--- src/rtl/ref_read_arbiter_pkg.sv ---
// Shared types and defaults for the reference-read arbiter and its selector.
package ref_read_arbiter_pkg;

    // Matches the Engine's 25-bit ref address/length fields.
    localparam int REF_ADDR_WIDTH = 25;
    localparam int REF_LEN_WIDTH  = 25;

    typedef enum logic [1:0] {
        ST_IDLE   = 2'd0,
        ST_ISSUE  = 2'd1,
        ST_STREAM = 2'd2
    } arb_state_t;

    function automatic int wrap_inc(input int idx, input int n);
        return (idx == n - 1) ? 0 : idx + 1;
    endfunction

endpackage

--- src/rtl/ref_read_arbiter_rr_select.sv ---
// Combinational round-robin picker: first eligible index at or after ptr, wrapping.
module rr_select #(
    parameter int NUM_ENGINES = 4,
    parameter int ID_WIDTH    = $clog2(NUM_ENGINES)
) (
    input  logic [NUM_ENGINES-1:0] eligible,
    input  logic [ID_WIDTH-1:0]    ptr,
    output logic                   found,
    output logic [ID_WIDTH-1:0]    idx
);

    // Walk offsets from far to near so the nearest eligible index wins.
    always_comb begin
        found = 1'b0;
        idx   = '0;
        for (int k = NUM_ENGINES - 1; k >= 0; k--) begin
            if (eligible[(int'(ptr) + k) % NUM_ENGINES]) begin
                found = 1'b1;
                idx   = ID_WIDTH'((int'(ptr) + k) % NUM_ENGINES);
            end
        end
    end

endmodule

--- src/rtl/ref_read_arbiter.sv ---
// Shares one DRAM reference reader among NUM_ENGINES engines with round-robin grants.
//  state     | meaning
//  ST_IDLE   | waiting for an eligible request; zero-length requests retire here
//  ST_ISSUE  | rd_info_valid_out high until the reader accepts address/length
//  ST_STREAM | reader blocks routed to the granted engine until count is exhausted
module ref_read_arbiter
    import ref_read_arbiter_pkg::*;
#(
    parameter int NUM_ENGINES = 4,
    parameter int REF_LENGTH  = 128,
    parameter int ADDR_WIDTH  = REF_ADDR_WIDTH,
    parameter int LEN_WIDTH   = REF_LEN_WIDTH,
    parameter int ID_WIDTH    = $clog2(NUM_ENGINES)
) (
    input  logic                              clk,
    input  logic                              rst,
    input  logic [NUM_ENGINES*ADDR_WIDTH-1:0] eng_ref_addr_in,
    input  logic [NUM_ENGINES*LEN_WIDTH-1:0]  eng_ref_length_in,
    input  logic [NUM_ENGINES-1:0]            eng_ref_info_valid_in,
    output logic [2*REF_LENGTH-1:0]           eng_ref_block_out,
    output logic [NUM_ENGINES-1:0]            eng_ref_block_valid_out,
    input  logic [NUM_ENGINES-1:0]            eng_ref_block_rdy_in,
    output logic [ADDR_WIDTH-1:0]             rd_addr_out,
    output logic [LEN_WIDTH-1:0]              rd_length_out,
    output logic                              rd_info_valid_out,
    input  logic                              rd_info_rdy_in,
    input  logic [2*REF_LENGTH-1:0]           rd_block_in,
    input  logic                              rd_block_valid_in,
    output logic                              rd_block_rdy_out,
    output logic                              busy_out,
    output logic [ID_WIDTH-1:0]               grant_id_out
);

    arb_state_t                 state;
    logic [ID_WIDTH-1:0]        rr_ptr;
    logic [LEN_WIDTH-1:0]       remaining;
    logic [NUM_ENGINES-1:0]     armed;
    logic [NUM_ENGINES-1:0]     eligible;
    logic                       sel_found;
    logic [ID_WIDTH-1:0]        sel_idx;
    logic [ADDR_WIDTH-1:0]      sel_addr;
    logic [LEN_WIDTH-1:0]       sel_len;
    logic                       beat;
    logic                       txn_done;
    logic [ID_WIDTH-1:0]        done_idx;
    logic [NUM_ENGINES-1:0]     clear_mask;

    assign eligible = eng_ref_info_valid_in & armed;

    rr_select #(
        .NUM_ENGINES (NUM_ENGINES),
        .ID_WIDTH    (ID_WIDTH)
    ) u_rr_select (
        .eligible (eligible),
        .ptr      (rr_ptr),
        .found    (sel_found),
        .idx      (sel_idx)
    );

    assign sel_addr = eng_ref_addr_in[sel_idx*ADDR_WIDTH +: ADDR_WIDTH];
    assign sel_len  = eng_ref_length_in[sel_idx*LEN_WIDTH +: LEN_WIDTH];

    // Routing only depends on state and grant, so engine ready never reaches block valid.
    always_comb begin
        eng_ref_block_out       = rd_block_in;
        eng_ref_block_valid_out = '0;
        rd_block_rdy_out        = 1'b0;
        if (state == ST_STREAM) begin
            eng_ref_block_valid_out[grant_id_out] = rd_block_valid_in;
            rd_block_rdy_out                      = eng_ref_block_rdy_in[grant_id_out];
        end
    end

    assign beat     = rd_block_valid_in && rd_block_rdy_out;
    assign busy_out = (state != ST_IDLE);

    always_comb begin
        txn_done   = 1'b0;
        done_idx   = '0;
        clear_mask = '0;
        if (state == ST_IDLE && sel_found && sel_len == '0) begin
            txn_done = 1'b1;
            done_idx = sel_idx;
        end else if (state == ST_STREAM && beat && remaining == LEN_WIDTH'(1)) begin
            txn_done = 1'b1;
            done_idx = grant_id_out;
        end
        if (txn_done) begin
            clear_mask[done_idx] = 1'b1;
        end
    end

    // A low request level re-arms the engine, taking precedence over a same-cycle clear.
    always_ff @(posedge clk) begin
        if (rst) begin
            armed <= '1;
        end else begin
            armed <= (armed & ~clear_mask) | ~eng_ref_info_valid_in;
        end
    end

    always_ff @(posedge clk) begin
        if (rst) begin
            state             <= ST_IDLE;
            rr_ptr            <= '0;
            remaining         <= '0;
            grant_id_out      <= '0;
            rd_addr_out       <= '0;
            rd_length_out     <= '0;
            rd_info_valid_out <= 1'b0;
        end else begin
            if (txn_done) begin
                rr_ptr <= ID_WIDTH'(wrap_inc(int'(done_idx), NUM_ENGINES));
            end
            case (state)
                ST_IDLE: begin
                    if (sel_found) begin
                        grant_id_out  <= sel_idx;
                        rd_addr_out   <= sel_addr;
                        rd_length_out <= sel_len;
                        if (sel_len != '0) begin
                            state             <= ST_ISSUE;
                            rd_info_valid_out <= 1'b1;
                        end
                    end
                end
                ST_ISSUE: begin
                    if (rd_info_rdy_in) begin
                        rd_info_valid_out <= 1'b0;
                        remaining         <= rd_length_out;
                        state             <= ST_STREAM;
                    end
                end
                ST_STREAM: begin
                    if (beat) begin
                        remaining <= remaining - LEN_WIDTH'(1);
                        if (remaining == LEN_WIDTH'(1)) begin
                            state <= ST_IDLE;
                        end
                    end
                end
                default: state <= ST_IDLE;
            endcase
        end
    end

endmodule

--- config.mk ---
export PLATFORM = ihp-sg13g2
export DESIGN_NAME = ref_read_arbiter
export DESIGN_NICKNAME = d
export VERILOG_FILES = /design/src/rtl/ref_read_arbiter_pkg.sv /design/src/rtl/ref_read_arbiter_rr_select.sv /design/src/rtl/ref_read_arbiter.sv
export SDC_FILE = /design/constraint.sdc
export NUM_CORES = 1
export LEC_CHECK = 0
export ABC_AREA = 1
export BUFFER_PORTS_ARGS = -buffer_cell sg13g2_buf_1
export CAP_MARGIN = 0
export CORE_AREA = 22 22 248 251
export DETAILED_ROUTE_END_ITERATION = 12
export DIE_AREA = 0 0 270 273
export GPL_TIMING_DRIVEN = 0
export HOLD_SLACK_MARGIN = 0.06
export SLEW_MARGIN = 10
export SYNTH_ARGS = -nofsm -noshare
export SYNTH_HDL_FRONTEND = slang
export SYNTH_HIERARCHICAL = 1
export SYNTH_SLANG_ARGS = --single-unit
--- constraint.sdc ---
create_clock -name clk -period 1.9 [get_ports clk]
set_input_delay 0.285 -clock clk [delete_from_list [all_inputs] [get_ports clk]]
set_output_delay 0.285 -clock clk [all_outputs]
set_load 0.01 [all_outputs]
### Word-level counts from Yosys, hierarchy flattened

Index checks and enable logic that the tools add are counted.

* input bits: 468
* output and inout bits: 315
* bits in registers: 86
* word-level logic and storage cells: 108

* add/sub/neg operators: 5
* equal/unequal tests: 9
* multipliers: 1
* mux-type cells: 46
* $lt $le $gt $ge: 8
* shift operators: 2
* reductions and logical operators: 20
* bitwise logic cells: 9

Operators by type and width (number)
* variable part select 100 x 8 -> 25 bit: 2
* 2-to-1 mux 25 bit: 2
* one-hot mux 25 bit (2 select lines): 1
* equality test 25 x 1 -> 1 bit, second input constant: 1
* zero test 25 bit: 1
* nonzero test 25 bit: 1
* subtractor 25 x 1 -> 25 bit, second input constant: 1
* 2-to-1 mux 2 bit: 12
* 2-to-1 mux 1 bit: 20
* bitwise AND 4 bit: 3
* less-than comparator 3 x 4 -> 1 bit, second input constant: 3
* binary-select mux 1 bit (select 2 bit): 5
* less-than comparator 2 x 3 -> 1 bit, second input constant: 3
* 2-to-1 mux 4 bit: 2
* NOT 4 bit: 2
* logical AND 1 bit: 7
* multiplier 2 x 5 -> 7 bit, second input constant: 1
* != test 2 bit, second input constant: 3
* one-hot mux 2 bit (3 select lines): 1
* nonzero test 2 bit: 3
* OR reduction 2 bit: 3
* AND reduction 5 bit: 1
* adder 2 x 1 -> 2 bit, second input constant: 2
* adder 2 bit, second input constant: 2
* other kinds (12): 18

### Longest topological paths before layout

Gate-level depths: netlist (run 1).

* word-level depth: 23
* depth in mapped cells: 27
* depth with buffers taken out: 25

### Hierarchy

Netlist (run 1), hierarchy kept.

By module, submodules not included
* ref_read_arbiter: area an instance 13035.6 um2, sequential area each 4213.0 um2, cells an instance 1109, times used 1
* rr_select: area an instance 401.0 um2, sequential area each 0.0 um2, cells an instance 38, times used 1

### Worst setup path after synthesis (run 1)

No wires, ideal clock.

* kind: input to register
* from: in eng_ref_info_valid_in[2]
* to: reg rr_ptr[1]
* library setup time: 0.118 ns
* buffers on the path: 3
* data arrival time: 1.833 ns
* stages on the path: 25
* data required time: 1.782 ns
* path slack: -0.051 ns
* path through: nand2_1 -> inv_1 -> nand2_1 -> nand2_2 -> nand2_2 -> nand2_2 -> nand2_2 -> nand3_1 -> nand2_2 -> buf_16 -> buf_16 -> buf_16 -> nand2_1 -> nand3_1 -> nand2_1 -> nand2_2 -> nor2_2 -> nor2b_2 -> nand3_1 -> nor2_1 -> nor2b_2 -> nand2_1 -> nand2_2 -> nor2b_2 -> nor2b_2

* longest elaborated chain between the ends: 15
* elaborated cells between the ends (all ways): 30
* classes of those cells: 1 x add/sub; 1 x mul; 1 x eq/ne; 1 x shift; 22 x mux; 1 x bitwise; 3 x reduce/logical

RTL lines
* start, declared: RTL line ref_read_arbiter.sv:19 `input logic [NUM_ENGINES-1:0] eng_ref_info_valid_in,`
* bitwise AND 4 bit *: RTL line ref_read_arbiter.sv:48 `assign eligible = eng_ref_info_valid_in & armed;`
* via eligible[2]: RTL line ref_read_arbiter.sv:38 `logic [NUM_ENGINES-1:0] eligible;`
* binary-select mux 1 bit (select 2 bit): RTL line ref_read_arbiter_rr_select.sv:17 `if (eligible[(int'(ptr) + k) % NUM_ENGINES]) begin`
* 2-to-1 mux 1 bit (implied by the code) (2 in series): RTL line ref_read_arbiter_rr_select.sv:17
* 2-to-1 mux 2 bit (3 in series): RTL line ref_read_arbiter_rr_select.sv:17
* 2-to-1 mux 2 bit *: RTL line ref_read_arbiter_rr_select.sv:17
* via sel_idx[0]: RTL line ref_read_arbiter.sv:40 `logic [ID_WIDTH-1:0] sel_idx;`
* multiplier 2 x 5 -> 7 bit: RTL line ref_read_arbiter.sv:61 `assign sel_len = eng_ref_length_in[sel_idx*LEN_WIDTH +: LEN_WIDTH];`
* variable part select 100 x 8 -> 25 bit: RTL line ref_read_arbiter.sv:61
* zero test 25 bit: RTL line ref_read_arbiter.sv:81 `if (state == ST_IDLE && sel_found && sel_len == '0) begin`
* logical AND 1 bit: RTL line ref_read_arbiter.sv:81
* 2-to-1 mux 2 bit: RTL line ref_read_arbiter.sv:81
* adder 2 x 1 -> 2 bit / equality test 2 x 1 -> 1 bit (equally long branches): RTL line ref_read_arbiter_pkg.sv:15 `return (idx == n - 1) ? 0 : idx + 1;`
* 2-to-1 mux 2 bit: RTL line ref_read_arbiter_pkg.sv:15
* end signal, assigned: RTL line ref_read_arbiter.sv:113 `rr_ptr <= ID_WIDTH'(wrap_inc(int'(done_idx), NUM_ENGINES));`
* end, declared: RTL line ref_read_arbiter.sv:35 `logic [ID_WIDTH-1:0] rr_ptr;`

The timed path passes the listed nets; every way through them passes the cells marked *. The select of a mux whose other input is x is not followed.
A chain may end at the register's enable or synchronous reset.

### Final worst setup path (run 1)

* from: reg rr_ptr[0]
* to: reg rr_ptr[1]

* longest elaborated chain between the ends: 15
* elaborated cells between the ends (all ways): 32
* classes of those cells: 4 x add/sub; 1 x mul; 1 x eq/ne; 1 x shift; 22 x mux; 3 x reduce/logical

RTL lines (RTL line)
* adder 2 bit: ref_read_arbiter_rr_select.sv:17, ref_read_arbiter_rr_select.sv:19
* binary-select mux 1 bit (select 2 bit): ref_read_arbiter_rr_select.sv:17
* 2-to-1 mux 1 bit (implied by the code) (2 in series): ref_read_arbiter_rr_select.sv:17
* 2-to-1 mux 2 bit (3 in series): ref_read_arbiter_rr_select.sv:17
* 2-to-1 mux 2 bit *: ref_read_arbiter_rr_select.sv:17
* via sel_idx[0]: ref_read_arbiter.sv:40
* multiplier 2 x 5 -> 7 bit: ref_read_arbiter.sv:61
* variable part select 100 x 8 -> 25 bit: ref_read_arbiter.sv:61
* zero test 25 bit: ref_read_arbiter.sv:81
* logical AND 1 bit: ref_read_arbiter.sv:81
* 2-to-1 mux 2 bit: ref_read_arbiter.sv:81
* adder 2 x 1 -> 2 bit / equality test 2 x 1 -> 1 bit (equally long branches): ref_read_arbiter_pkg.sv:15
* 2-to-1 mux 2 bit: ref_read_arbiter_pkg.sv:15

Marks and branches as above.

==> results of run 1 <==
-- cells by family after synthesis --
logic type | after synthesis | synth area share [%]
xor gates and xnor gates | 2 | 0.2161
muxes | 22 | 2.971
other | 1 | 0.05401
AOI/OAI and AO/OA | 238 | 16.71
DFF | 86 | 31.35
and+or+nand+nor | 411 | 25.85
buffers and inverters | 387 | 22.85
-- routing by layer --
metal / wire length [um] / part of all wire, % / vias up / track usage [%]
Metal5: 1851 / 2.7 / - / 1.138
Metal4: 3124 / 4.5 / 48 / 0.8681
Metal3: 31090 / 45 / 400 / 19.32
Metal2: 33690 / 48 / 4666 / 27.10
Metal1: - / - / 4988 / -
-- cells in the mapped netlist (2+ instances only) --
library cell,n,area (um2)
sg13g2_inv_2,3,21.77
sg13g2_nand3_1,66,598.8
sg13g2_a21oi_1,108,979.8
sg13g2_dfrbpq_1,86,4213
sg13g2_inv_1,64,348.4
sg13g2_buf_16,5,226.8
sg13g2_a22oi_1,23,249.5
sg13g2_nand2_1,186,1350
sg13g2_a21o_1,2,25.40
sg13g2_nand2_2,27,293.9
sg13g2_nor4_1,2,21.77
sg13g2_nor2_1,36,261.3
sg13g2_nor3_2,3,48.99
sg13g2_nand2b_1,39,353.8
sg13g2_nand3b_1,3,38.10
sg13g2_mux2_1,22,399.2
sg13g2_nor2b_1,10,90.72
sg13g2_nor2b_2,7,88.91
sg13g2_a221oi_1,7,101.6
sg13g2_nor2_2,18,196.0
sg13g2_buf_8,7,165.1
sg13g2_nand4_1,2,21.77
sg13g2_nor3_1,9,81.65
sg13g2_and2_1,3,27.22
sg13g2_buf_2,4,36.29
sg13g2_buf_4,7,101.6
sg13g2_o21ai_1,98,889.1
sg13g2_buf_1,295,2141
-- timing repair --
item / CTS / global route
endpoints found under the setup margin: 73 / 57
setup buffers: 49 / 25
gates resized for setup: 115 / 91
pin swaps: 30 / 52
-- metrics by stage --
| step | std cells | hold WS [ns] | setup WS [ns] |
|---|---|---|---|
| after floorplan | 1232 | 0.2661 | -0.01623 |
| after global placement | 1757 | 0.2782 | -0.7110 |
| after detailed placement | 1816 | 0.2859 | -1.399 |
| after CTS | 1884 | 0.1458 | -0.4790 |
| after global routing | 1910 | 0.1543 | -0.6807 |
| final | 1910 | 0.1618 | -0.5371 |
-- flip-flops by register name (all words and copies together) (netlist names) --
signal             count
rd_addr_out           25
rd_length_out         25
remaining             25
armed                  4
grant_id_out           2
rr_ptr                 2
state                  2
rd_info_valid_out      1
-- worst max-delay path by stage --
stage          depth (start not counted)                startpoint  slack (ns)                     end
2_1_floorplan                         26  eng_ref_info_valid_in[2]       -0.02  rr_ptr[1]$_SDFFE_PP0P_
3_3_place_gp                          21  eng_ref_info_valid_in[0]       -0.71     armed[0]$_SDFF_PP1_
3_5_place_dp                          23    rr_ptr[0]$_SDFFE_PP0P_       -1.40     armed[0]$_SDFF_PP1_
4_1_cts                               26    rr_ptr[0]$_SDFFE_PP0P_       -0.48  rr_ptr[1]$_SDFFE_PP0P_
5_1_grt                               27    rr_ptr[0]$_SDFFE_PP0P_       -0.68     armed[0]$_SDFF_PP1_
6_report                              26    rr_ptr[0]$_SDFFE_PP0P_       -0.54  rr_ptr[1]$_SDFFE_PP0P_
-- cells in the final DEF, fill, tap and decap left out, types with 66 or more instances in the layout --
cell / n
sg13g2_a21oi_1: 90
sg13g2_tiehi: 86
sg13g2_dfrbpq_1: 85
sg13g2_o21ai_1: 98
sg13g2_nand2_1: 147
sg13g2_nand3_1: 66
sg13g2_nand2_2: 66
sg13g2_inv_1: 69
sg13g2_buf_1: 884
-- cell type report --
class | count | area, um2
fill | 3275 | 30220
multi-input combinational | 673 | 6423
timing repair buffer | 653 | 5556
sequential | 86 | 4215
buffer | 316 | 2903
clock buffer | 17 | 749.3
tie | 86 | 624.2
inverter | 69 | 419.1
clock inverter | 10 | 54.43
-- power breakdown --
part | internal (uW) | switching (uW)
clock network | 1270 | 620
registers | 2700 | 113
logic | 828 | 1070
total | 4800 | 1800
==> results.md, run 1 <==
Placement:
- At the end of routability-driven placement, the weighted congestion stood at 0.7565.
- Input and output buffers added on the ports amount to 525.
- The detailed placer's ending HPWL is 62,430 um.
- After detailed placement, the total cell area comes to 0.01834 mm2.

CTS:
- The TritonCTS clock tree is built.
- The H-tree was split into 4 levels.
- The clock transition at the registers of the reported paths is 0.03 ns.
- The number of buffers created by CTS is 17.
- In this run the clock root is driven by a sg13g2_buf_8.
- The clock sink total is 86.
- The clock passes through at most 2 buffers.
- The count of hold buffers inserted by post-cts repair is 0.
- The source-to-sink clock delay at the later pin of the worst-skew pair is 0.30 ns.

Timing:
- The final count of hold timing violations is 0.
- The final sum of negative setup slack is -5.270 ns.
- The worst setup margin is -0.5371 ns.
- The number of max-fanout violations in the final report is 1.
- The final-report setup violation count is 23.
- At the pin with the least slew margin, the transition time is 0.4028 ns.
- The final critical delay including setup and external delays is 2.437 ns.
- Setup repair after global routing could not meet its margin everywhere.
- The count of final max-slew check failures is 0.
- The headroom to the max-slew limit is 83.94%.
- For the final database, setup skew stands at 0.005560 ns.
- Derived from the worst setup path, the maximum achievable clock frequency is 410.3 MHz.
- The final critical path takes up 128.3% of the cycle.

Min path:
- The source of the worst hold timing path is eng_ref_info_valid_in[1].
- In this run the worst hold path is classified as primary input to register.
- The end point of the most critical hold path is armed[1]$_SDFF_PP1_.
- Counting instances, the worst hold path has a depth of 2.

Floorplanning:
- The total die area is 0.07371 mm2.
- The core region is 0.05117 mm2.
- The horizontal extent of the die is 270 um.
- The floorplan has 60 rows.
- Across the placement rows, the number of tap cells is 0.
- The die is 273 um tall.
- The initial core utilization is 26.26%.
- The boundary pin count is 783.

Power and ir drop:
- The overall power after layout is 6603 uW.
- The leakage power summed over all cells is 2.022 uW.
- The peak ir drop on the vdd network is 10,300 uV.
- The total power per unit cell area is 315.3 mW/mm2.

GRT:
- The first-pass GRT wire length is 93,020 um.
- The leftover overflow at the end of global routing is 0.
- The largest net degree at the start of global routing is 17.
- The overall routing resource usage is 11.91%.
- The via count of the first global-routing pass was 10,250.
- The number of antenna violations at the first check in global routing is 0.

Worst setup path:
- The maximum net fanout on the critical path is 8.
- On the critical path, the stage with the largest delay is an instance of sg13g2_dfrbpq_2.
- The critical path arrival is 2.61 ns.
- The critical path capture point type is a register.
- The dominant delay contributor by cell family on the critical path is simple AND/OR/NAND/NOR gates.
- The worst register-to-register path has a setup slack of -0.54 ns.
- The worst flop-to-flop path endpoint is rr_ptr[1]$_SDFFE_PP0P_.
- The category of the critical setup timing path is register to register.
- The count of buffer and inverter cells on the critical path is 9.
- The delay of the slowest cell on the worst path is 0.21 ns.
- STA classifies the critical path startpoint as a register.
- The worst register-to-register path begins at rr_ptr[0]$_SDFFE_PP0P_.
- The critical path's most frequent cell is sg13g2_nand2_2.
- STA puts the critical path data required time at 2.08 ns.
- The worst-case reg-to-reg path depth is 26.

Logic synthesis:
- The average instance in the mapped netlist occupies 11.72 um2.
- Among all flip-flop cells after synthesis, the most frequent one is sg13g2_dfrbpq_1.
- The part of the Yosys area used for sequential elements is 31.35%.
- The total number of yosys warnings is 4.
- The gate count after technology mapping is 1,147.
- The cell area that synthesis handed to floorplanning was 0.01344 mm2.
- The distinct cell type count after synthesis is 33.
- The total of flip-flops plus latches after synthesis is 86.

Route:
- The first-pass iteration count of the detailed router is 4.
- The detail-routed net length per standard cell is 36.52 um.
- The vias per cell is 5.289.
- The via total after detailed routing is 10,100.
- The post-detailed-route DRC marker count is 0.
- The number of nets still failing antenna checks after routing is 0.
- The initial detailed-routing violation count is 694.
- The final wirelength is 69,760 um.

Run status:
- The run finished, with violations left.
- The final reports fail on max-fanout violations, negative setup slack.

Finish:
- The net total in the final layout is 2,370.
- 0 antenna diodes ended up in the layout.
- The final design utilization is 40.93%.
- The fraction of final layout cells with drive strength greater than 1 is 12.36%.
- The area growth from synthesis to layout is 55.86%.
- The post-route cell area is 0.02094 mm2.

Job:
- Across the run, the number of max-cap violations was 0.
No activity file was read; power rests on OpenSTA's default activity.
==> run 2, diff against run 1 <==
Settings changed: CTS_BUF_LIST from default to sg13g2_buf_8, RECOVER_POWER from default to 25.
==> run 2 against run 1 <==
Effect of this change: the run still ends with max-fanout violations, negative setup slack unresolved; total power is 12% lower; global-route usage hardly changed; register-to-register slack better by 0.02 ns; clock power is 37% lower.
==> results.md, run 2 (synthesized netlist as in run 1, its figures left out) <==
Floorplanning:
- The initial core utilization was 26.26% (unchanged).
- The number of standard-cell rows in the floorplan is 60 (unchanged).
- The total die area is 0.07371 mm2 (unchanged).
- The chip height was 273 um (unchanged).
- The tap cell instance count is 0 (unchanged).
- The area of the placeable core is 0.05117 mm2 (unchanged).
- The horizontal extent of the die is 270 um (unchanged).
- The boundary pin count is 783 (unchanged).

Timing:
- Setup repair after global routing could not meet its margin everywhere.
- The achievable frequency is 413.8 MHz (+0.84%).
- The final critical delay including setup and external delays is 2.417 ns (-0.02024 ns).
- The share of the clock period used by the worst path is 127.2% (-1.1 points).
- The number of max-fanout violations in the final report is 1 (unchanged).
- The final-report setup violation count came to 9 (-61%).
- The worst setup margin is -0.5169 ns (+0.02024 ns).
- The final sum of negative setup slack is -3.563 ns (+1.707 ns).
- The final count of hold timing violations is 0 (unchanged).
- The setup clock skew after layout was 0.005226 ns (-0.0003337 ns).
- The actual slew at the worst max-slew pin is 0.3852 ns (-0.01756 ns).
- The count of final max-slew check failures is 0 (unchanged).
- The headroom to the max-slew limit was 84.64% (+0.70 points).

Route:
- The detail-routed net length per standard cell is 36.78 um (+0.72%).
- The first-pass iteration count of the detailed router was 6 (+2).
- The via total after detailed routing was 9,970 (-1.3%).
- The post-detailed-route DRC marker count was 0 (unchanged).
- The number of nets still failing antenna checks after routing came to 0 (unchanged).
- The final wirelength came to 69,120 um (-0.91%).
- The initial detailed-routing violation count is 630 (-9.2%).
- The vias per cell was 5.306 (+0.32%).

GRT:
- In this run the most used layer during global routing was Metal2.
- The global routing Metal2 resource utilization is 27.08% (about the same).
- The largest net degree at the start of global routing is 17 (unchanged).
- The leftover overflow at the end of global routing is 0 (unchanged).
- The Metal3 demand-to-capacity share in global routing is 19.23% (-0.092 points).
- The overall routing resource usage was 11.91% (about the same).
- The number of antenna violations at the first check in global routing is 0 (unchanged).
- The Metal4 capacity usage during global routing was 0.9394% (+0.071 points).
- The first-pass GRT wire length came to 92,860 um (-0.18%).
- The via count of the first global-routing pass is 10,260 (+0.14%).

Placement:
- The final weighted congestion in routability-driven placement is 0.7565 (unchanged).
- The count of buffers inserted at the top-level ports came to 525 (unchanged).
- The cell area after placement is 0.01834 mm2 (unchanged).
- The detailed placer's ending HPWL is 62,430 um (unchanged).

Run status:
- The flow ran to the end, but the final reports show violations.
- The final reports fail on max-fanout violations, negative setup slack.

Min path:
- The cell depth of the worst hold path was 2 (unchanged).
- The end point of the most critical hold path is armed[1]$_SDFF_PP1_.
- The class of the worst hold path is primary input to register.
- The worst hold path begins at eng_ref_info_valid_in[1].

CTS:
- The cell at the root of the clock tree is sg13g2_buf_8.
- The count of hold buffers inserted by post-cts repair is 0 (unchanged).
- The clock sink total was 86 (unchanged).
- The source-to-sink clock delay at the later pin of the worst-skew pair is 0.24 ns (-0.06 ns).
- The depth of the CTS H-tree is 4 (unchanged).
- The clock transition at the registers of the reported paths is 0.03 ns (about the same).
- The TritonCTS clock tree is built.
- The largest buffer count on any clock path was 2 (unchanged).
- The number of buffers created by CTS is 17 (unchanged).

Worst setup path:
- In this run the critical register-to-register path is launched from rr_ptr[0]$_SDFFE_PP0P_.
- The worst setup path is launched from a register.
- The minimum setup slack among reg-to-reg paths is -0.52 ns (+0.02 ns).
- The largest individual stage delay along the critical path comes from the cell sg13g2_dfrbpq_2.
- The worst setup path is captured at a register.
- The maximum net fanout on the critical path was 7 (-1).
- By instance count, the cell type seen most on the critical path is sg13g2_nand2_2.
- The category of the critical setup timing path is register to register.
- The delay of the slowest cell on the worst path is 0.21 ns (about the same).
- The critical path arrival is 2.53 ns (-0.08 ns).
- The worst flop-to-flop path endpoint is rr_ptr[1]$_SDFFE_PP0P_.
- The required time of the critical path is 2.02 ns (-0.06 ns).
- The worst-case reg-to-reg path depth was 27 (+3.8%).

Finish:
- The post-route cell area is 0.02014 mm2 (-3.8%).
- In the layout the commonest cells are sg13g2_buf_1, sg13g2_nand2_1, sg13g2_o21ai_1, sg13g2_a21oi_1, sg13g2_tiehi.
- The fraction of final layout cells with drive strength greater than 1 came to 12.24% (-0.12 points).
- The combined area of the multi-input logic cells came to 0.006414 mm2 (-0.14%).
- In the final layout, the registers with the most flip-flops are rd_addr_out: 25 flops, rd_length_out: 25 flops, remaining: 25 flops.
- The net total in the final layout is 2,339 (-1.3%).
- The number of fill cells is 3,322 (+1.4%).
- The area taken by flip-flops and latches came to 0.004215 mm2 (unchanged).
- The most common cell after layout, fill and taps aside is sg13g2_buf_1.
- The number of antenna repair diodes came to 0 (unchanged).
- The area added between synthesis and finish is 49.89%.

Job:
- The number of max-cap violations was 0 (unchanged).

Power and ir drop:
- The leakage power summed over all cells is 2.054 uW (+1.6%).
- The total power per unit cell area was 289.8 mW/mm2 (-8.1%).
- The peak ir drop on the vdd network is 10,150 uV (-1.4%).
==> run 2: per-stage QoR <==
| stage | setup WS (ns) | instances | utilization (%) | hold slack (ns) | power [uW] |
|---|---|---|---|---|---|
| finish | -0.5169 | 1879 | 39.37 | 0.2226 | 5836 |
| global placement | -0.7110 | 1757 | 35.01 | 0.2782 | 4395 |
| CTS | -0.4863 | 1885 | 38.31 | 0.2034 | 5784 |
| detailed placement | -1.399 | 1816 | 35.85 | 0.2859 | 4483 |
| floorplan | -0.01623 | 1232 | - | 0.2661 | 3718 |
| global route | -0.6784 | 1879 | 39.37 | 0.2115 | 6132 |
==> run 2: cell type report <==
| type | count | share of cell area, % |
|---|---|---|
| multi-input combinational | 673 | 31.84 |
| timing repair buffer | 622 | 25.55 |
| sequential | 86 | 20.93 |
| buffer | 316 | 14.24 |
| tie | 86 | 3.099 |
| inverter | 69 | 2.081 |
| clock buffer | 17 | 1.991 |
| clock inverter | 10 | 0.2702 |
==> run 2: how the worst max path moves through the flow <==
stage	startpoint	cells past startpoint	endpoint	slack [ns]
3_3_place_gp	eng_ref_info_valid_in[0]	21	armed[0]$_SDFF_PP1_	-0.71
3_5_place_dp	rr_ptr[0]$_SDFFE_PP0P_	23	armed[0]$_SDFF_PP1_	-1.40
2_1_floorplan	eng_ref_info_valid_in[2]	26	rr_ptr[1]$_SDFFE_PP0P_	-0.02
5_1_grt	rr_ptr[0]$_SDFFE_PP0P_	26	armed[0]$_SDFF_PP1_	-0.68
4_1_cts	rr_ptr[0]$_SDFFE_PP0P_	25	rr_ptr[1]$_SDFFE_PP0P_	-0.49
6_report	rr_ptr[0]$_SDFFE_PP0P_	27	rr_ptr[1]$_SDFFE_PP0P_	-0.52
==> run 2: worst max-delay path: cells and delay by family, from the launching register on <==
kind | cells | cell delay [ns]
buf+inv | 7 | 0.59
flops | 1 | 0.21
compound gates | 1 | 0.11
simple gates | 19 | 1.38
==> run 2: routing by layer <==
| metal | vias to the layer above | routed length [um] |
|---|---|---|
| Metal2 | 4586 | 32750 |
| Metal1 | 4928 | - |
| Metal4 | 48 | 3579 |
| Metal5 | - | 1922 |
| Metal3 | 408 | 30870 |
==> run 2: report_power, final <==
| part | switching, uW | internal (uW) |
|---|---|---|
| sequential | 111 | 2700 |
| combinational | 1050 | 791 |
| clock | 520 | 668 |
==> run 2: timing repair <==
item / 4_1_cts / 5_1_grt
endpoints found under the hold margin: 0 / 0
resized for setup: 111 / 75
pin swaps: 26 / 46
endpoints found under the setup margin: 72 / 58
setup buffers: 50 / 17
